The PDK used here is ASAP7 with modified .lib files: the timing, capacitance and power values were changed, while the .lef, .gds and wire RC files are unchanged. All results below are for the modified .lib, and differ from what the original PDK gives.

--- src/rtl/div_16by8_seq.sv ---
// -----------------------------------------------------------------------------
// div_16by8_seq
// Sequential unsigned 16-by-8 divider, restoring radix-2, one quotient bit per
// clock, MSB first. Works as the inverse of the 8x8 multipliers:
// dividend = quot*divisor + rem with rem < divisor whenever divisor != 0.
// A divide-by-zero skips the iteration and completes on the accepting edge
// with quot = ZERO_QUOT, rem = dividend[7:0], dz = 1.
//
// Ports
//   clk        rising-edge clock
//   rst_n      synchronous active-low reset; aborts any operation in flight
//   in_valid   operand pair present on dividend/divisor
//   in_ready   high only in IDLE; the block can accept operands
//   dividend   16-bit unsigned dividend
//   divisor    8-bit unsigned divisor
//   out_valid  high only in DONE; quot/rem/dz hold a result
//   out_ready  consumer takes the result; DONE -> IDLE on that edge
//   quot       16-bit registered quotient
//   rem        8-bit registered remainder
//   dz         registered divide-by-zero flag
//
// Timing: the accepting edge loads the operands, 16 CALC edges follow, so
// out_valid rises 17 edges after the transfer counting the accepting edge.
// in_ready returns the cycle after the result is taken, giving a minimum
// initiation interval of 18 cycles.
// -----------------------------------------------------------------------------
module div_16by8_seq #(
  parameter logic [15:0] ZERO_QUOT = 16'hFFFF
) (
  input  logic        clk,
  input  logic        rst_n,
  input  logic        in_valid,
  output logic        in_ready,
  input  logic [15:0] dividend,
  input  logic [7:0]  divisor,
  output logic        out_valid,
  input  logic        out_ready,
  output logic [15:0] quot,
  output logic [7:0]  rem,
  output logic        dz
);

  typedef enum logic [1:0] {
    IDLE = 2'd0,
    CALC = 2'd1,
    DONE = 2'd2
  } state_t;

  state_t      state;
  state_t      state_nxt;

  logic [3:0]  cnt;        // iteration counter, 0..15 during CALC
  logic [7:0]  prem;       // partial remainder; always < divisor, so 8 bits hold it
  logic [15:0] shreg;      // dividend bits shift out at the top, quotient bits in at the bottom
  logic [7:0]  dvs;        // divisor latched at the accepting edge

  logic        accept;
  logic [8:0]  trial;      // 9-bit shifted partial remainder {prem, next dividend bit}
  logic        q_bit;
  logic [7:0]  prem_nxt;

  assign accept    = in_valid && (state == IDLE);
  assign in_ready  = (state == IDLE);
  assign out_valid = (state == DONE);

  // One restoring step. The shifted value can reach 9 bits, which is why the
  // compare is done at 9 bits; after a successful subtract the result is
  // again below the divisor and fits in 8 bits.
  always_comb begin
    trial    = {prem, shreg[15]};
    q_bit    = (trial >= {1'b0, dvs});
    prem_nxt = q_bit ? 8'(trial - {1'b0, dvs}) : trial[7:0];
  end

  // NOTE: every signal written in a combinational block gets a default at the
  // top so that no path leaves it unassigned and a latch is never inferred.
  always_comb begin
    state_nxt = state;
    case (state)
      IDLE: begin
        if (accept) state_nxt = (divisor == 8'd0) ? DONE : CALC;
      end
      CALC: begin
        if (cnt == 4'd15) state_nxt = DONE;
      end
      DONE: begin
        if (out_ready) state_nxt = IDLE;
      end
      default: state_nxt = IDLE;
    endcase
  end

  // NOTE: clocked state uses non-blocking assignments so every register
  // samples the pre-edge values regardless of statement order.
  always_ff @(posedge clk) begin
    if (!rst_n) state <= IDLE;
    else        state <= state_nxt;
  end

  // NOTE: the datapath registers are reset along with the FSM because the
  // outputs must read zero after reset; a plain storage array would not need it.
  always_ff @(posedge clk) begin
    if (!rst_n) begin
      cnt   <= 4'd0;
      prem  <= 8'd0;
      shreg <= 16'd0;
      dvs   <= 8'd0;
      quot  <= 16'd0;
      rem   <= 8'd0;
      dz    <= 1'b0;
    end else begin
      case (state)
        IDLE: begin
          if (accept) begin
            if (divisor == 8'd0) begin
              quot <= ZERO_QUOT;
              rem  <= dividend[7:0];
              dz   <= 1'b1;
            end else begin
              cnt   <= 4'd0;
              prem  <= 8'd0;
              shreg <= dividend;
              dvs   <= divisor;
            end
          end
        end
        CALC: begin
          cnt   <= cnt + 4'd1;
          prem  <= prem_nxt;
          shreg <= {shreg[14:0], q_bit};
          if (cnt == 4'd15) begin
            quot <= {shreg[14:0], q_bit};
            rem  <= prem_nxt;
            dz   <= 1'b0;
          end
        end
        default: begin
          // DONE: results hold until the consumer takes them.
        end
      endcase
    end
  end

endmodule

--- config.mk ---
export PLATFORM = asap7
export DESIGN_NAME = div_16by8_seq
export DESIGN_NICKNAME = d
export VERILOG_FILES = /design/src/rtl/div_16by8_seq.sv
export SDC_FILE = /design/constraint.sdc
export NUM_CORES = 1
export LEC_CHECK = 0
export BUFFER_PORTS_ARGS = -buffer_cell BUFx2_ASAP7_75t_R
export CORE_UTILIZATION = 54
export CORNER = WC
export CTS_BUF_LIST = BUFx8_ASAP7_75t_R BUFx16f_ASAP7_75t_R
export DETAILED_ROUTE_END_ITERATION = 8
export GPL_ROUTABILITY_DRIVEN = 0
export PLACE_DENSITY = 0.76
export SYNTH_ARGS = -nofsm -noshare
export SYNTH_HDL_FRONTEND = slang
export SYNTH_SLANG_ARGS = --single-unit
export WC_NLDM_LIB_FILES = /design/modified/asap7sc7p5t_AO_RVT_SS_nldm_211120.lib /design/modified/asap7sc7p5t_INVBUF_RVT_SS_nldm_220122.lib /design/modified/asap7sc7p5t_OA_RVT_SS_nldm_211120.lib /design/modified/asap7sc7p5t_SIMPLE_RVT_SS_nldm_211120.lib /design/modified/asap7sc7p5t_SEQ_RVT_SS_nldm_220123.lib
--- constraint.sdc ---
# times in ps, capacitances in fF
create_clock -name clk -period 565 [get_ports clk]
set_input_delay 56.5 -clock clk [delete_from_list [all_inputs] [get_ports clk]]
set_output_delay 56.5 -clock clk [all_outputs]
set_load 2 [all_outputs]
--- asap7_excerpts/config.mk ---
# Some lines of asap7/config.mk
# A value set with ?= is a default, which the design's own settings replace.
export DONT_USE_CELLS          = *x1p*_ASAP7* *xp*_ASAP7*
export DONT_USE_CELLS          += SDF* ICG*
export PLACE_DENSITY ?= 0.60
export MIN_ROUTING_LAYER       ?= M2
export MIN_CLK_ROUTING_LAYER   ?= M4
export MAX_ROUTING_LAYER       ?= M7
--- asap7_excerpts/tech.lef ---
# Some lines of asap7/lef/asap7_tech_1x_201209.lef
LAYER M2
  TYPE ROUTING ;
  DIRECTION HORIZONTAL ;
  WIDTH 0.018 ;
  PITCH 0.045 0.036 ;
END M2
LAYER M3
  TYPE ROUTING ;
  DIRECTION VERTICAL ;
  PITCH 0.036 ;
  WIDTH 0.018 ;
END M3
LAYER M4
  TYPE ROUTING ;
  DIRECTION HORIZONTAL ;
  PITCH 0.048 ;
  WIDTH 0.024 ;
END M4
LAYER M5
  TYPE ROUTING ;
  DIRECTION VERTICAL ;
  PITCH 0.048 ;
  WIDTH 0.024 ;
END M5
LAYER M6
  TYPE ROUTING ;
  DIRECTION HORIZONTAL ;
  PITCH 0.064 ;
  WIDTH 0.032 ;
END M6
LAYER M7
  TYPE ROUTING ;
  DIRECTION VERTICAL ;
  PITCH 0.064 ;
  WIDTH 0.032 ;
  TYPE ROUTING ;
  DIRECTION VERTICAL ;
END M7
# Some lines of asap7/lef/asap7sc7p5t_28_R_1x_220121a.lef
SITE asap7sc7p5t
  CLASS CORE ;
  SIZE 0.054 BY 0.270 ;
END asap7sc7p5t
--- asap7_excerpts/setRC.tcl ---
# Some lines of asap7/setRC.tcl
# kohm/um and fF/um, for estimates until the routed wires are extracted.
set_layer_rc -layer M2 -resistance 4.62311E-02 -capacitance 1.84542E-01
set_layer_rc -layer M3 -resistance 3.63251E-02 -capacitance 1.53955E-01
set_layer_rc -layer M4 -resistance 2.03083E-02 -capacitance 1.89434E-01
set_layer_rc -layer M5 -resistance 1.93005E-02 -capacitance 1.71593E-01
set_layer_rc -layer M6 -resistance 1.18619E-02 -capacitance 1.76146E-01
set_layer_rc -layer M7 -resistance 1.25311E-02 -capacitance 1.47030E-01
set_wire_rc -signal -resistance 3.23151E-02 -capacitance 1.73323E-01
set_wire_rc -clock -resistance 5.13971E-02 -capacitance 1.44549E-01
--- asap7_excerpts/modified/cells.lib ---
/* modified .lib: these are not the original PDK's values */
/* An excerpt, not the whole library; the values are the modified ones that the flow read. Cells:
   for some kinds of gate, the type with the most total area after synthesis of the first run. It
   also covers part of the worst setup path after synthesis of the first run. Some of that path's
   arcs have their delay table, with only the index points near the path's slews and loads. Of an
   arc's conditions, only those that set its delay on the path are kept. Further tables are
   examples, with their first few index points only. Units and nominal conditions, the same in each
   file, are given once. Other cells, attributes and tables are omitted. */
/* /design/modified/asap7sc7p5t_AO_RVT_SS_nldm_211120.lib (modified) */
library (asap7sc7p5t_AO_RVT_SS_nldm_211120) {
  delay_model : table_lookup;
  capacitive_load_unit (1,ff);
  leakage_power_unit : "1pW";
  time_unit : "1ps";
  voltage_unit : "1V";
  nom_voltage : 0.63;
  lu_table_template (delay_template_7x7_x1) {
    variable_1 : input_net_transition;
    variable_2 : total_output_net_capacitance;
  }
  power_lut_template (power_template_7x7_x1) {
    variable_1 : input_transition_time;
    variable_2 : total_output_net_capacitance;
  }
  cell (AO21x1_ASAP7_75t_R) {
    area : 0.08748;
    leakage_power () {
      value : 3286.87;
    }
    pin (Y) {
      direction : output;
      function : "(A1 * A2) + (B)";
      internal_power () {
        related_pin : "B";
        when : "(!A1 * !A2)";
        rise_power (power_template_7x7_x1) {
          index_1 ("5, 10, 20");
          index_2 ("0.72, 1.44, 2.88");
          values ( \
            "0.078439, 0.0810122, 0.0829787", \
            "0.0761669, 0.0788396, 0.080992", \
            "0.0719894, 0.0743542, 0.077032" \
          );
        }
      }
    }
    pin (A1) {
      direction : input;
      capacitance : 0.42704;
    }
    pin (A2) {
      direction : input;
      capacitance : 0.438449;
    }
    pin (B) {
      direction : input;
      capacitance : 0.439187;
    }
  }
  cell (AO221x1_ASAP7_75t_R) {
    area : 0.1458;
    pin (Y) {
      direction : output;
      function : "(A1 * A2) + (B1 * B2) + (C)";
      timing () {
        related_pin : "B2";
        timing_sense : positive_unate;
        timing_type : combinational;
        when : "(A1 * !A2 * B1 * !C)";
        cell_fall (delay_template_7x7_x1) {
          index_1 ("10, 20, 40");
          index_2 ("0.72, 1.44, 2.88");
          values ( \
            "33.7678, 38.048, 45.089", \
            "35.5212, 39.8464, 46.9155", \
            "39.9338, 44.201, 51.3208" \
          );
        }
      }
    }
    pin (A1) {
      direction : input;
      capacitance : 0.362839;
    }
    pin (A2) {
      direction : input;
      capacitance : 0.335874;
    }
    pin (B1) {
      direction : input;
      capacitance : 0.401434;
    }
    pin (B2) {
      direction : input;
      capacitance : 0.374381;
    }
    pin (C) {
      direction : input;
      capacitance : 0.371753;
    }
  }
}
/* /design/modified/asap7sc7p5t_INVBUF_RVT_SS_nldm_220122.lib (modified) */
library (asap7sc7p5t_INVBUF_RVT_SS_nldm_211120) {
  lu_table_template (delay_template_7x7_x1) {
    variable_1 : input_net_transition;
    variable_2 : total_output_net_capacitance;
  }
  cell (BUFx2_ASAP7_75t_R) {
    area : 0.0729;
    leakage_power () {
      value : 3413.48;
    }
    pin (Y) {
      direction : output;
      function : "A";
    }
    pin (A) {
      direction : input;
      capacitance : 0.38494;
    }
  }
  cell (BUFx6f_ASAP7_75t_R) {
    area : 0.1458;
    pin (Y) {
      direction : output;
      function : "A";
      timing () {
        related_pin : "A";
        timing_sense : positive_unate;
        timing_type : combinational;
        cell_rise (delay_template_7x7_x1) {
          index_1 ("20, 40");
          index_2 ("2.88, 5.76");
          values ( \
            "27.9166, 31.9358", \
            "34.9669, 38.9604" \
          );
        }
      }
    }
    pin (A) {
      direction : input;
      capacitance : 0.850622;
    }
  }
  cell (INVx1_ASAP7_75t_R) {
    area : 0.04374;
    leakage_power () {
      value : 742.516;
    }
    pin (Y) {
      direction : output;
      function : "!A";
      timing () {
        related_pin : "A";
        timing_sense : negative_unate;
        timing_type : combinational;
        cell_fall (delay_template_7x7_x1) {
          index_1 ("40, 80");
          index_2 ("1.44, 2.88");
          values ( \
            "28.7109, 38.9475", \
            "39.351, 53.7139" \
          );
        }
      }
    }
    pin (A) {
      direction : input;
      capacitance : 0.4688;
    }
  }
}
/* /design/modified/asap7sc7p5t_OA_RVT_SS_nldm_211120.lib (modified) */
library (asap7sc7p5t_OA_RVT_SS_nldm_211120) {
  lu_table_template (delay_template_7x7_x1) {
    variable_1 : input_net_transition;
    variable_2 : total_output_net_capacitance;
  }
  power_lut_template (power_template_7x7_x1) {
    variable_1 : input_transition_time;
    variable_2 : total_output_net_capacitance;
  }
  cell (OA211x2_ASAP7_75t_R) {
    area : 0.11664;
    leakage_power () {
      value : 4332.31;
    }
    pin (Y) {
      direction : output;
      function : "(A1 * B * C) + (A2 * B * C)";
      internal_power () {
        related_pin : "C";
        when : "(!A1 * A2 * B)";
        rise_power (power_template_7x7_x1) {
          index_1 ("5, 10");
          index_2 ("1.44, 2.88, 5.76");
          values ( \
            "0.216306, 0.221975, 0.230034", \
            "0.215289, 0.220974, 0.229109" \
          );
        }
      }
    }
    pin (A1) {
      direction : input;
      capacitance : 0.312237;
    }
    pin (A2) {
      direction : input;
      capacitance : 0.332168;
    }
    pin (B) {
      direction : input;
      capacitance : 0.25181;
    }
    pin (C) {
      direction : input;
      capacitance : 0.258858;
    }
  }
  cell (OAI21x1_ASAP7_75t_R) {
    area : 0.11664;
    pin (Y) {
      direction : output;
      function : "(!A1 * !A2) + (!B)";
      timing () {
        related_pin : "A1";
        timing_sense : negative_unate;
        timing_type : combinational;
        cell_rise (delay_template_7x7_x1) {
          index_1 ("5, 10, 20, 40");
          index_2 ("0.72, 1.44");
          values ( \
            "16.6233, 21.7671", \
            "18.1752, 23.2946", \
            "21.5032, 26.6355", \
            "27.3809, 33.4725" \
          );
        }
      }
    }
    pin (A1) {
      direction : input;
      capacitance : 0.709486;
    }
    pin (A2) {
      direction : input;
      capacitance : 0.603313;
    }
    pin (B) {
      direction : input;
      capacitance : 0.805616;
    }
  }
}
/* /design/modified/asap7sc7p5t_SIMPLE_RVT_SS_nldm_211120.lib (modified) */
library (asap7sc7p5t_SIMPLE_RVT_SS_nldm_211120) {
  lu_table_template (delay_template_7x7_x1) {
    variable_1 : input_net_transition;
    variable_2 : total_output_net_capacitance;
  }
  cell (AND2x2_ASAP7_75t_R) {
    area : 0.08748;
    leakage_power () {
      value : 2326.21;
    }
    pin (Y) {
      direction : output;
      function : "(A * B)";
    }
    pin (A) {
      direction : input;
      capacitance : 0.389322;
    }
    pin (B) {
      direction : input;
      capacitance : 0.426638;
    }
  }
  cell (AND3x1_ASAP7_75t_R) {
    area : 0.08748;
    pin (Y) {
      direction : output;
      function : "(A * B * C)";
      timing () {
        related_pin : "C";
        timing_sense : positive_unate;
        timing_type : combinational;
        cell_rise (delay_template_7x7_x1) {
          index_1 ("10, 20, 40");
          index_2 ("0.72, 1.44");
          values ( \
            "38.2105, 44.5797", \
            "40.4551, 46.7948", \
            "44.5325, 50.8968" \
          );
        }
      }
    }
    pin (A) {
      direction : input;
      capacitance : 0.477341;
    }
    pin (B) {
      direction : input;
      capacitance : 0.444686;
    }
    pin (C) {
      direction : input;
      capacitance : 0.443998;
    }
  }
  cell (MAJx2_ASAP7_75t_R) {
    area : 0.13122;
    leakage_power () {
      value : 2663.74;
    }
    pin (Y) {
      direction : output;
      function : "(A * B) + (A * C) + (B * C)";
      timing () {
        related_pin : "A";
        timing_sense : positive_unate;
        timing_type : combinational;
        cell_rise (delay_template_7x7_x1) {
          index_1 ("5, 10");
          index_2 ("1.44, 2.88");
          values ( \
            "28.539, 33.8396", \
            "29.9119, 35.1977" \
          );
        }
      }
    }
    pin (A) {
      direction : input;
      capacitance : 0.561439;
    }
    pin (B) {
      direction : input;
      capacitance : 1.05669;
    }
    pin (C) {
      direction : input;
      capacitance : 0.891447;
    }
  }
  cell (NAND2x1_ASAP7_75t_R) {
    area : 0.08748;
    leakage_power () {
      value : 1540.05;
    }
    pin (Y) {
      direction : output;
      function : "(!A) + (!B)";
      timing () {
        related_pin : "A";
        timing_sense : negative_unate;
        timing_type : combinational;
        cell_rise (delay_template_7x7_x1) {
          index_1 ("5, 10");
          index_2 ("0.72, 1.44");
          values ( \
            "18.5683, 24.4561", \
            "20.6079, 26.5462" \
          );
        }
      }
    }
    pin (A) {
      direction : input;
      capacitance : 0.841658;
    }
    pin (B) {
      direction : input;
      capacitance : 0.841244;
    }
  }
  cell (NOR2x1_ASAP7_75t_R) {
    area : 0.08748;
    leakage_power () {
      value : 2042.32;
    }
    pin (Y) {
      direction : output;
      function : "(!A * !B)";
      timing () {
        related_pin : "A";
        timing_sense : negative_unate;
        timing_type : combinational;
        cell_rise (delay_template_7x7_x1) {
          index_1 ("5, 10, 20");
          index_2 ("0.72, 1.44");
          values ( \
            "16.1759, 21.57", \
            "18.0691, 23.5032", \
            "21.3466, 26.8213" \
          );
        }
      }
    }
    pin (A) {
      direction : input;
      capacitance : 0.911999;
    }
    pin (B) {
      direction : input;
      capacitance : 0.926984;
    }
  }
  cell (OR3x1_ASAP7_75t_R) {
    area : 0.08748;
    leakage_power () {
      value : 2295.32;
    }
    pin (Y) {
      direction : output;
      function : "(A) + (B) + (C)";
      timing () {
        related_pin : "A";
        timing_sense : positive_unate;
        timing_type : combinational;
        cell_rise (delay_template_7x7_x1) {
          index_1 ("5, 10");
          index_2 ("0.72, 1.44, 2.88");
          values ( \
            "15.5931, 19.5434, 27.113", \
            "17.0068, 20.9765, 28.5817" \
          );
        }
      }
    }
    pin (A) {
      direction : input;
      capacitance : 0.455819;
    }
    pin (B) {
      direction : input;
      capacitance : 0.424049;
    }
    pin (C) {
      direction : input;
      capacitance : 0.424482;
    }
  }
  cell (XNOR2x2_ASAP7_75t_R) {
    area : 0.16038;
    leakage_power () {
      value : 5411.93;
    }
    pin (Y) {
      direction : output;
      function : "(A * B) + (!A * !B)";
      timing () {
        related_pin : "A";
        timing_sense : positive_unate;
        timing_type : combinational;
        when : "B";
        cell_rise (delay_template_7x7_x1) {
          index_1 ("5, 10");
          index_2 ("1.44, 2.88, 5.76");
          values ( \
            "28.3588, 33.5924, 42.6352", \
            "29.5357, 34.7712, 43.8148" \
          );
        }
      }
    }
    pin (A) {
      direction : input;
      capacitance : 0.667621;
    }
    pin (B) {
      direction : input;
      capacitance : 0.635505;
    }
  }
}
/* /design/modified/asap7sc7p5t_SEQ_RVT_SS_nldm_220123.lib (modified) */
library (asap7sc7p5t_SEQ_RVT_SS_nldm_220123) {
  lu_table_template (delay_template_7x7) {
    variable_1 : input_net_transition;
    variable_2 : total_output_net_capacitance;
  }
  power_lut_template (passive_power_template_7x1) {
    variable_1 : input_transition_time;
  }
  cell (DFFHQNx1_ASAP7_75t_R) {
    area : 0.2916;
    leakage_power () {
      value : 6390.93;
    }
    pin (QN) {
      direction : output;
      function : "IQN";
      timing () {
        related_pin : "CLK";
        timing_sense : non_unate;
        timing_type : rising_edge;
        cell_rise (delay_template_7x7) {
          index_1 ("5, 10");
          index_2 ("1.44, 2.88");
          values ( \
            "63.5238, 73.9088", \
            "65.0193, 75.4092" \
          );
        }
      }
    }
    pin (CLK) {
      direction : input;
      capacitance : 0.424306;
      internal_power () {
        when : "(!D * !QN)";
        fall_power (passive_power_template_7x1) {
          index_1 ("5, 10");
          values ( \
            "0.347503, 0.345883" \
          );
        }
      }
    }
    pin (D) {
      direction : input;
      capacitance : 0.49849;
    }
    ff (IQN,IQNN) {
      clocked_on : "CLK";
      next_state : "!D";
    }
  }
}
Results with the modified .lib:
Word-level counts from Yosys, hierarchy flattened

Cells that the tools add are included.

Bits in registers: 63
Input bits: 28
Output and inout bits: 27
Word-level logic and storage cells: 55

Add/sub/neg operators: 2
$lt $le $gt $ge: 1
Equality and inequality tests: 8
Mux-type cells: 27
Bitwise operators: 1
Reduce and logical (&&, ||, !) cells: 8

Operator list:

| operator              | count |
|---|---|
| $mux W16              | 5 |
| $pmux W16 S2          | 2 |
| $mux W8               | 6 |
| $pmux W8 S2           | 2 |
| $ge A9 B8 Y1          | 1 |
| $reduce_and A3 Y1     | 3 |
| $logic_not A8 Y1      | 1 |
| $mux W2               | 4 |
| $mux W4               | 2 |
| $pmux W4 S2           | 1 |
| $sub A8 B8 Y8         | 1 |
| $ne A2 B1 Y1 const B  | 3 |
| $pmux W2 S3           | 1 |
| $add A4 B1 Y4 const B | 1 |
| $eq A4 B4 Y1 const B  | 1 |
| $ne A2 B2 Y1 const B  | 2 |
| $reduce_and A4 Y1     | 1 |
| $mux W1               | 3 |
| $eq A2 B1 Y1 const B  | 1 |
| $eq A2 B2 Y1 const B  | 1 |
| $logic_not A2 Y1      | 1 |
| $pmux W1 S2           | 1 |
| $reduce_bool A2 Y1    | 1 |
| $logic_and A1 B1 Y1   | 1 |
| $not A1 Y1            | 1 |

Longest topological paths before layout

Gate-level depths: netlist of the first run.

Depth in word-level cells: 4
Depth in mapped cells: 11
Gate-level depth less buffers: 9

Worst setup path before layout of the first run

Ideal clock, no wire load.

Kind: register to register
From: register dvs[0]
To: register prem[1]
Data arrival time: 435.6 ps
Required time: 540.8 ps
Setup slack: 105.2 ps
Cell stages (with the launch flop): 10
Cells stage by stage: DFFHQNx1 > INVx1 > OA211x2 > AO221x1 > OA21x2 > BUFx3 > OAI21x1 > BUFx6f > AND3x1 > OA31x2

Cells in the longest elaborated chain, start to end: 3
Elaborated cells between the ends (all ways): 4

RTL lines:

| item                                          | line   | RTL |
|---|---|---|
| start: declaration                            | 55     | `logic [7:0] dvs;` |
| start signal: assignment                      | 123    | `dvs <= divisor;` |
| $sub A8 B8 Y8 or $ge A9 B8 Y1 (tied branches) | 72, 71 |  |
| $mux W8 (*)                                   | 72     | `prem_nxt = q_bit ? 8'(trial - {1'b0, dvs}) : trial[7:0];` |
| $pmux W8 S2 (*)                               | 112    | `case (state)` |
| end signal: assignment                        | 129    | `prem <= prem_nxt;` |
| end: declaration                              | 53     | `logic [7:0] prem;` |

Mark *: on every way between the ends. The rest lies on a longest branch, timed or not.
A chain may end at the register's enable or synchronous reset.

Worst setup path in the final report of the first run

Ends and elaborated chain as after synthesis.

Cells and area after synthesis of the first run, for the excerpt's cell types

Instances and area:

| cell             | count | total area (µm²) |
|---|---|---|
| DFFHQNx1         | 63    | 18.371 |
| AO21x1           | 62    | 5.424 |
| OA211x2          | 38    | 4.432 |
| BUFx2            | 44    | 3.208 |
| NAND2x1          | 26    | 2.274 |
| INVx1            | 48    | 2.100 |
| XNOR2x2          | 11    | 1.764 |
| AND2x2           | 16    | 1.400 |
| AND3x1           | 15    | 1.312 |
| BUFx6f           | 6     | 0.875 |
| OR3x1            | 7     | 0.612 |
| AO221x1          | 3     | 0.437 |
| MAJx2            | 3     | 0.394 |
| OAI21x1          | 3     | 0.350 |
| NOR2x1           | 2     | 0.175 |
| other types (22) | 76    | 10.468 |
| total            | 423   | 53.596 |

Slew, load and delay along the worst setup path after synthesis of the first run

Ideal clock, no wire load.

Kind: register to register
Clock arrival at the launching flip-flop: 0.0 ps

Arcs:

| cell     | arc       | transitions  | input slew (ps) | fanout | load (fF) | arc delay (ps) |
|---|---|---|---|---|---|---|
| DFFHQNx1 | CLK to QN | rise to rise | 0.0             | 4      | 2.26      | 67.9 |
| INVx1    | A to Y    | rise to fall | 41.7            | 5      | 1.91      | 32.6 |
| OA211x2  | C to Y    | fall to fall | 35.0            | 1      | 0.37      | 67.3 |
| AO221x1  | B2 to Y   | fall to fall | 20.9            | 3      | 1.48      | 40.3 |
| OA21x2   | A2 to Y   | fall to fall | 21.0            | 1      | 0.45      | 40.6 |
| BUFx3    | A to Y    | fall to fall | 14.2            | 8      | 3.27      | 34.4 |
| OAI21x1  | A1 to Y   | fall to rise | 19.8            | 2      | 1.29      | 25.5 |
| BUFx6f   | A to Y    | rise to rise | 39.2            | 10     | 4.08      | 36.3 |
| AND3x1   | C to Y    | rise to rise | 18.0            | 2      | 1.12      | 43.5 |
| OA31x2   | A1 to Y   | rise to rise | 28.4            | 1      | 0.50      | 47.1 |

Data arrival time: 435.6 ps
Required time: 540.8 ps
Setup slack: 105.2 ps

Results with the modified .lib:
==> impl_metrics.env, run 1 <==
export IMPL_design_area_um2=58.79
export IMPL_fillers=531
export IMPL_route_detailed_drc=0
export IMPL_min_to="state[1]$_SDFFE_PN0P_"
export IMPL_netlist_instances=423
export IMPL_detail_route_wl_per_cell_um=1.933
export IMPL_hold_path_depth=3
export IMPL_wl_m2_um=387
export IMPL_synth_area_top_cells="DFFHQNx1 34%, AO21x1 10%, OA211x2 8.3%"
export IMPL_cp_required_ps=625
export IMPL_max_freq_mhz=2094
export IMPL_grt_pass1_wl_um=1629
export IMPL_die_area_um2=143.1
export IMPL_place_ws_ps=86.77
export IMPL_routed_wl_um=1005
export IMPL_row_count=36
export IMPL_drive_above_1_share=0.3772
export IMPL_ys_types=37
export IMPL_worstReg2RegStart="dvs[0]$_SDFFE_PN0P_"
export IMPL_mappedNetlistArea_um2=53.60
export IMPL_core_um2=96.58
export IMPL_routed_via_density=7.010
export IMPL_clkSinkCount=63
export IMPL_cp_arrival_ps=538
export IMPL_synth_area_leader_cell="DFFHQNx1"
export IMPL_outcome="completed"
export IMPL_cts_hold_buffers_added=0
export IMPL_clock_path_buffers=2
export IMPL_cp_end_kind="register"
export IMPL_yosysSeqAreaShare=0.3428
export IMPL_setup_viol=0
export IMPL_skew_ps=3.454
export IMPL_first_pass_iters=3
export IMPL_wl_m3_um=487
export IMPL_gr_total_overflow=0
export IMPL_r2r_end="prem[1]$_SDFFE_PN0P_"
export IMPL_dieWidth_um=11.96
export IMPL_min_from="out_ready"
export IMPL_die_h_um=11.96
export IMPL_vdd_drop_max_v=0.001985
export IMPL_num_vias=3645
export IMPL_synth_top_area_frac=0.3428
export IMPL_critPathKind="reg2reg"
export IMPL_final_nets=473
export IMPL_num_antenna_cells=0
export IMPL_grt_use_total=0.09021
export IMPL_period_share=0.8452
export IMPL_timing_final_hold_violations=0
export IMPL_place_area_um2=56.56
export IMPL_async_reset_ff_frac=0
export IMPL_synthFlopType="DFFHQNx1"
export IMPL_drv_slew=0
export IMPL_rsz0062_at_grt="no"
export IMPL_cp_max_fo=11
export IMPL_initialDrtViolationCount=73
export IMPL_initial_core_util=0.5550
export IMPL_rr_worst_depth=7
export IMPL_num_io_pins=55
export IMPL_synth_seq_cells=63
export IMPL_fin_tns_setup_ps=0
export IMPL_fin_util=0.6087
export IMPL_cts_clk_slew_worst_paths_ps=22
export IMPL_clk_latency_ps=77
export IMPL_drv_cap=0
export IMPL_fin_crit_ps=477.5
export IMPL_cts_tree="done"
export IMPL_cts_root_buf="BUFx8"
export IMPL_leakagePower_nw=1259
export IMPL_avgSynthCellArea_um2=0.1267
export IMPL_worst_pin_slew_ps=155.0
export IMPL_layout_setup_ws_ps=87.48
export IMPL_place_hpwl_um=729.2
export IMPL_syn_num_nets=452
export IMPL_postCtsSetupRepairBufs=0
export IMPL_grt_max_degree=44
export IMPL_port_buffers=54
export IMPL_htree_num_levels=3
export IMPL_power_density_nw_per_um2=5478
export IMPL_rrSetupSlack_ps=87
export IMPL_ys_warn_count=1
export IMPL_syn_to_final_growth_pct=9.685
export IMPL_hold_class="in2reg"
export IMPL_first_global_vias=3481
export IMPL_max_slew_margin=0.5157
export IMPL_wl_m4_um=91
export IMPL_cp_start_kind="register"
export IMPL_cts_buffers=9
export IMPL_cts_resized=0
export IMPL_final_antenna_net_count=0
==> sequential cells by signal, indices dropped and copies added (netlist names) <==
| name | count |
|---|---|
| rem | 8 |
| state | 2 |
| cnt | 4 |
| shreg | 16 |
| dvs | 8 |
| quot | 16 |
| prem | 8 |
| dz | 1 |
==> synth_stat cells (all sizes together) (2+ instances only) <==
| cell type | number |
|---|---|
| OA21 | 9 |
| AOI22 | 2 |
| AND2 | 18 |
| AOI211 | 15 |
| NAND2 | 26 |
| AND3 | 15 |
| OAI21 | 3 |
| XNOR2 | 12 |
| AOI21 | 20 |
| AO21 | 62 |
| MAJ | 3 |
| NOR2 | 2 |
| XOR2 | 2 |
| OA211 | 38 |
| AO22 | 2 |
| INV | 49 |
| OR2 | 4 |
| OA31 | 4 |
| OR3 | 7 |
| AO32 | 2 |
| AO221 | 3 |
| BUF | 52 |
| NAND3 | 2 |
| DFFHQN | 63 |
==> kinds of logic after synthesis <==
family          after synthesis  share of synthesized area
compound gates              163                     0.3501
xor+xnor                     14                    0.04217
flops                        63                     0.3428
buf+inv                     101                     0.1200
simple gates                 78                     0.1338
fa+ha+maj                     4                    0.01115
==> worst max-delay path by stage <==
stage | startpoint | endpoint | slack (ps)
after global placement | dvs[0]$_SDFFE_PN0P_ | prem[5]$_SDFFE_PN0P_ | 100
after global routing | dvs[0]$_SDFFE_PN0P_ | prem[5]$_SDFFE_PN0P_ | 75
after detailed placement | dvs[0]$_SDFFE_PN0P_ | prem[5]$_SDFFE_PN0P_ | 87
final | dvs[0]$_SDFFE_PN0P_ | prem[1]$_SDFFE_PN0P_ | 87
after CTS | dvs[0]$_SDFFE_PN0P_ | prem[5]$_SDFFE_PN0P_ | 90
after floorplan | dvs[0]$_SDFFE_PN0P_ | prem[1]$_SDFFE_PN0P_ | 105
==> critical path, stage by stage (launching register included) <==
cell and delay (ps):
DFFHQNx1 78, INVx1 38, OA211x2 71, AO221x1 42, OA21x2 55, OAI21x1 64, AND3x1 63, OA31x2 50
==> layout make-up <==
type                       instances  area [um2]  area share
clock buffer                      10       1.895     0.03224
clock inverter                     5      0.3353    0.005704
inverter                          49       2.187     0.03720
multi-input combinational        259       28.80      0.4898
sequential                        63       18.37      0.3125
tap                               72       2.100     0.03571
timing repair buffer              62       5.103     0.08681
==> cells in the final DEF (no fill, tap or decap), types with 3 or more instances in the layout <==
cell type	Yosys	layout
AO21x1	62	62
OA21x2	9	9
INVx1	48	48
AND3x1	15	15
MAJx2	3	3
OR3x1	7	7
OR2x2	4	4
AOI211x1	15	15
BUFx2	44	54
AOI21x1	20	20
INVx2	0	3
BUFx6f	6	8
BUFx8	0	9
OA31x2	4	4
AO221x1	3	3
OA211x2	38	38
NAND2x1	26	26
OAI21x1	3	3
DFFHQNx1	63	63
XNOR2x2	11	11
AND2x2	16	16
==> metrics by stage <==
stage / hold slack (ps) / cells / total power [mW]
final: 11.88 / 520 / 0.3220
after global placement: 68.18 / 505 / 0.2275
after detailed placement: 69.27 / 505 / 0.2292
after floorplan: 65.06 / 423 / 0.2213
after global routing: 10.44 / 520 / 0.3328
after CTS: 10.76 / 520 / 0.3229
==> report_power, final <==
| part | total, mW | switching (mW) | internal [mW] |
|---|---|---|---|
| clock network | 0.0952 | 0.0366 | 0.0585 |
| registers | 0.104 | 0.00889 | 0.0951 |
| logic | 0.122 | 0.0531 | 0.0685 |
==> metal layers <==
layer | global-route usage | share of wire | up-vias
M7 | 0 | 0 | -
M6 | 0 | 0 | 0
M5 | 0.03603 | 0.038 | 0
M4 | 0.02732 | 0.091 | 36
M3 | 0.1788 | 0.48 | 178
M2 | 0.1998 | 0.39 | 1945
M1 | - | - | 1486
(Power assumes the default switching activity.)
==> run 2: changes to the inputs <==
- clock period: 565 -> 490 ps (I/O delays scaled with it)
Results with the modified .lib:
==> run 2 against run 1 <==
Non-clock buffer count increased by 3. First-iteration DRC count up 100%. Clock power rose by 31%. Largest cell class unchanged.
==> impl_metrics.env, run 2 (synthesis gave the netlist of run 1 again) <==
export IMPL_grt_pass1_wl_um=1622
export IMPL_place_area_um2=56.99
export IMPL_final_antenna_net_count=0
export IMPL_max_freq_mhz=2141
export IMPL_cts_hold_buffers_added=0
export IMPL_design_area_um2=59.60
export IMPL_drive_above_1_share=0.3827
export IMPL_die_h_um=11.96
export IMPL_hold_class="in2reg"
export IMPL_cp_start_kind="register"
export IMPL_leakagePower_nw=1297
export IMPL_final_nets=476
export IMPL_whs_ps=7.414
export IMPL_htree_num_levels=3
export IMPL_clkSinkCount=63
export IMPL_final_common_cell="DFFHQNx1"
export IMPL_hold_path_depth=3
export IMPL_rr_worst_depth=7
export IMPL_routed_wl_um=1002
export IMPL_first_pass_iters=4
export IMPL_rrSetupSlack_ps=23
export IMPL_num_antenna_cells=0
export IMPL_skew_ps=4.108
export IMPL_r2r_end="prem[5]$_SDFFE_PN0P_"
export IMPL_clock_path_buffers=2
export IMPL_cp_end_kind="register"
export IMPL_place_hpwl_um=726.8
export IMPL_place_ws_ps=26.04
export IMPL_first_global_vias=3428
export IMPL_die_area_um2=143.1
export IMPL_detail_route_wl_per_cell_um=1.912
export IMPL_grt_max_degree=44
export IMPL_port_buffers=54
export IMPL_max_slew_margin=0.4632
export IMPL_dieWidth_um=11.96
export IMPL_routed_via_density=7.078
export IMPL_gr_total_overflow=0
export IMPL_critPathKind="reg2reg"
export IMPL_clk_latency_ps=77
export IMPL_fin_util=0.6172
export IMPL_route_detailed_drc=0
export IMPL_core_um2=96.58
export IMPL_grt_use_total=0.08898
export IMPL_fin_tns_setup_ps=0
export IMPL_cp_max_fo=11
export IMPL_cts_resized=0
export IMPL_outcome="completed"
export IMPL_row_count=36
export IMPL_cts_buffers=9
export IMPL_fin_crit_ps=467.1
export IMPL_timing_final_hold_violations=0
export IMPL_worstReg2RegStart="dvs[1]$_SDFFE_PN0P_"
export IMPL_cts_tree="done"
export IMPL_rsz0062_at_grt="no"
export IMPL_min_to="state[1]$_SDFFE_PN0P_"
export IMPL_syn_to_final_growth_pct=11.21
export IMPL_min_from="out_ready"
export IMPL_fin_total_pwr_mw=0.3874
export IMPL_drv_slew=0
export IMPL_setup_viol=0
export IMPL_cp_slowest_cell="DFFHQNx1"
export IMPL_drv_cap=0
export IMPL_initialDrtViolationCount=149
export IMPL_finalNonFillerCells=524
export IMPL_power_density_nw_per_um2=6500
export IMPL_worst_pin_slew_ps=171.8
export IMPL_cp_arrival_ps=527
export IMPL_cp_required_ps=550
export IMPL_dpl_cell_count=508
export IMPL_slowest_delay_ps=80
export IMPL_cts_clk_slew_worst_paths_ps=23
export IMPL_layout_setup_ws_ps=22.95
export IMPL_period_share=0.9532
export IMPL_initial_core_util=0.5550
export IMPL_postCtsSetupRepairBufs=0
export IMPL_cts_root_buf="BUFx8"
export IMPL_num_vias=3709
export IMPL_path_cells="INVx3 -> OA211x2 -> AO221x1 -> OA21x2 -> OAI21x1 -> AND3x1 -> OA31x2"
export IMPL_largestRegisters="quot (16), shreg (16)"
export IMPL_vdd_drop_max_v=0.002257
export IMPL_crit_family="compound AO/OA/AOI/OAI gates"
export IMPL_mostFrequentLayoutCells="63 x DFFHQNx1, 62 x AO21x1, 54 x BUFx2"
export IMPL_fillers=512
export IMPL_num_io_pins=55
export IMPL_critPathBufInv=1
run 2: cell count changes in the layout (fill, tap and decap cells not counted):
cell     before  now
BUFx16f       1    2
BUFx6f        8   11
INVx2         3    2
INVx6         0    1
run 2: layout make-up:
cell class	count	area, um2	area share
clock buffer	11	2.216	0.03718
multi-input combinational	259	28.80	0.4831
timing repair buffer	65	5.540	0.09296
tap	72	2.100	0.03523
inverter	49	2.187	0.03669
clock inverter	5	0.3937	0.006605
sequential	63	18.37	0.3082
run 2: how the worst max path moves through the flow:
| stage | from | to | slack [ps] | cells past startpoint |
|---|---|---|---|---|
| finish | dvs[1]$_SDFFE_PN0P_ | prem[5]$_SDFFE_PN0P_ | 23 | 7 |
| global route | dvs[1]$_SDFFE_PN0P_ | prem[5]$_SDFFE_PN0P_ | 8 | 7 |
| CTS | dvs[1]$_SDFFE_PN0P_ | prem[5]$_SDFFE_PN0P_ | 25 | 7 |
| detailed placement | dvs[1]$_SDFFE_PN0P_ | prem[5]$_SDFFE_PN0P_ | 26 | 7 |
| global placement | dvs[1]$_SDFFE_PN0P_ | prem[5]$_SDFFE_PN0P_ | 37 | 7 |
| floorplan | dvs[0]$_SDFFE_PN0P_ | prem[1]$_SDFFE_PN0P_ | 30 | 9 |
run 2: report_power, final:
group	leakage, nW	switching (mW)	internal [mW]
Sequential	347	0.00967	0.110
Clock	85.7	0.0450	0.0800
Combinational	864	0.0621	0.0798
Total	1300	0.117	0.269
run 2: tightest hold or removal path, cell delays in order:
cell and delay (ps):
BUFx2 21, OR3x1 19, AOI21x1 12
run 2: metal layers:
layer	wire length (um)	GRT usage	vias to the layer above
M1	-	-	1493
M2	395	0.2070	1977
M3	482	0.1764	206
M4	92	0.01898	33
M5	33	0.03246	0
M6	0	0	0
M7	0	0	-
==> run 3: changes to the inputs <==
- CELL_PAD_IN_SITES_DETAIL_PLACEMENT: default -> 0
- CELL_PAD_IN_SITES_GLOBAL_PLACEMENT: default -> 2
- CORE_UTILIZATION: 54 -> 38
- PLACE_DENSITY: 0.76 -> 0.81
Results with the modified .lib:
==> run 3 against run 2 <==
Fmax down 0.32%. Critical path type unchanged. Sequential share of layout area fell by 0.20 points. Clock-buffer cell count is 1 lower. Via count shrank 1.4%. Worst setup slack lost 1.5 ps. Wire length up 7.7%. Highest routed layer unchanged. Combinational power hardly changed. Die area increased by 35%. Critical path depth stayed put. Cell count grew 3.1%. Largest power group unchanged. Clock power shrank 9%.
==> impl_metrics.env, run 3 (synthesis gave the netlist of run 1 again) <==
export IMPL_largestRegisters="quot (16), shreg (16)"
export IMPL_postCtsSetupRepairBufs=0
export IMPL_port_buffers=54
export IMPL_dpl_cell_count=523
export IMPL_power_frac_seq=0.318
export IMPL_hold_path_depth=3
export IMPL_power_frac_clock=0.302
export IMPL_fin_util=0.4370
export IMPL_die_area_um2=192.5
export IMPL_clkSinkCount=63
export IMPL_path_cells="INVx3 -> OA211x2 -> AO221x1 -> OA21x2 -> OAI21x1 -> AND3x1 -> OA31x2"
export IMPL_cts_buffers=9
export IMPL_cp_max_fo=11
export IMPL_drv_cap=0
export IMPL_rsz0062_at_grt="no"
export IMPL_cp_end_kind="register"
export IMPL_whs_ps=24.52
export IMPL_clk_latency_ps=78
export IMPL_setup_viol=0
export IMPL_num_antenna_cells=0
export IMPL_leakagePower_nw=1290
export IMPL_max_slew_margin=0.6001
export IMPL_cts_tree="done"
export IMPL_critPathBufInv=1
export IMPL_final_common_cell="DFFHQNx1"
export IMPL_initial_core_util=0.3904
export IMPL_cts_clk_slew_worst_paths_ps=24
export IMPL_cp_arrival_ps=530
export IMPL_critPathKind="reg2reg"
export IMPL_clock_path_buffers=2
export IMPL_routed_wl_um=1079
export IMPL_fin_crit_ps=468.6
export IMPL_seq_area_um2=18.37
export IMPL_grt_use_total=0.07103
export IMPL_fin_tns_setup_ps=0
export IMPL_place_hpwl_um=781.4
export IMPL_slowest_delay_ps=80
export IMPL_gr_max_usage_layer="M2"
export IMPL_cp_required_ps=552
export IMPL_detail_route_wl_per_cell_um=1.998
export IMPL_vdd_drop_max_v=0.002130
export IMPL_m4_usage=0.02585
export IMPL_syn_to_final_growth_pct=11.94
export IMPL_crit_family="compound AO/OA/AOI/OAI gates"
export IMPL_switching_share=0.3106
export IMPL_wl_m2_um=432
export IMPL_multi_input_area_um2=28.80
export IMPL_crit_cells=7
export IMPL_num_vias=3657
export IMPL_wl_m3_um=531
export IMPL_worst_pin_slew_ps=128.0
export IMPL_core_um2=137.3
export IMPL_final_antenna_net_count=0
export IMPL_finalNonFillerCells=540
export IMPL_cts_resized=0
export IMPL_hold_class="in2reg"
export IMPL_wl_m4_um=80
export IMPL_timing_final_hold_violations=0
export IMPL_cp_start_kind="register"
export IMPL_gr_total_overflow=0
export IMPL_mostFrequentLayoutCells="63 x DFFHQNx1, 62 x AO21x1, 55 x BUFx2"
export IMPL_cts_root_buf="BUFx8"
export IMPL_skew_ps=3.817
export IMPL_fillers=716
export IMPL_gr_usage_m3=0.1452
export IMPL_power_density_nw_per_um2=6278
export IMPL_rr_worst_depth=7
export IMPL_max_freq_mhz=2134
export IMPL_dieWidth_um=13.88
export IMPL_outcome="completed"
export IMPL_route_detailed_drc=0
export IMPL_drive_above_1_share=0.3855
export IMPL_initialDrtViolationCount=81
export IMPL_grt_pass1_wl_um=1743
export IMPL_power_switching_mw=0.1170
export IMPL_first_pass_iters=4
export IMPL_m2_usage=0.1524
export IMPL_grt_max_degree=44
export IMPL_drv_slew=0
export IMPL_num_io_pins=55
export IMPL_cp_slowest_cell="DFFHQNx1"
export IMPL_die_h_um=13.88
export IMPL_final_nets=478
export IMPL_period_share=0.9563
export IMPL_routed_via_density=6.772
export IMPL_htree_num_levels=3
export IMPL_internal_power_mw=0.2584
export IMPL_p_comb_frac=0.379
export IMPL_first_global_vias=3554
export IMPL_row_count=43
[run 3: cell count changes in the layout (fill, tap and decap cells not counted)]
| cell | before | now |
|---|---|---|
| BUFx2 | 54 | 55 |
| BUFx6f | 11 | 12 |
| INVx3 | 2 | 4 |
| BUFx16f | 2 | 1 |
| INVx2 | 2 | 1 |
[run 3: layout make-up]
cell class                 count  share of cell area
timing repair buffer          67             0.09599
inverter                      49             0.03645
clock buffer                  10             0.03159
sequential                    63              0.3062
tap                           86             0.04180
multi-input combinational    259              0.4800
clock inverter                 6            0.008019
[run 3: tightest hold or removal path, cell delays in order]
cell and delay (ps):
BUFx2 28, INVx2 25, AOI21x1 15
[run 3: power groups by stage]
stage | logic [mW] | registers, mW | clock network (mW)
floorplan | 0.134 | 0.121 | 0
global route | 0.151 | 0.121 | 0.120
CTS | 0.144 | 0.120 | 0.116
detailed placement | 0.143 | 0.123 | 0
global placement | 0.142 | 0.123 | 0
finish | 0.143 | 0.120 | 0.114
[run 3: path summary, 6_finish.rpt]
| check | from | end | slack (ps) |
|---|---|---|---|
| setup / recovery | dvs[1]$_SDFFE_PN0P_ | rem[5]$_SDFFE_PN0P_ | 21 |
| hold / removal | rst_n | prem[6]$_SDFFE_PN0P_ | 25 |
| setup reg to reg | dvs[1]$_SDFFE_PN0P_ | rem[5]$_SDFFE_PN0P_ | 21 |
| hold reg to reg | shreg[2]$_SDFFE_PN0P_ | shreg[2]$_SDFFE_PN0P_ | 70 |
[run 3: through the flow]
step / setup WS [ps] / cell area [um2] / power (mW)
2_1_floorplan: 30.25 / 53.60 / 0.2550
3_3_place_gp: 32.36 / 57.55 / 0.2654
6_report: 21.44 / 60.00 / 0.3767
4_1_cts: 23.47 / 59.92 / 0.3795
5_1_grt: 3.755 / 60.00 / 0.3922
3_5_place_dp: 20.91 / 57.55 / 0.2666
[run 3: metal layers]
metal  part of all wire  vias to the layer above
M6                    0                        0
M4                0.074                       39
M5                0.032                        0
M3                 0.49                      172
M1                    -                     1497
M2                 0.40                     1949
M7                    0                        -
[run 3: timing repair]
| action | in CTS | in global routing |
|---|---|---|
| hold endpoints to repair | 0 | 1 |
| hold buffers | 0 | 1 |
| endpoints found under the setup margin | 0 | 0 |
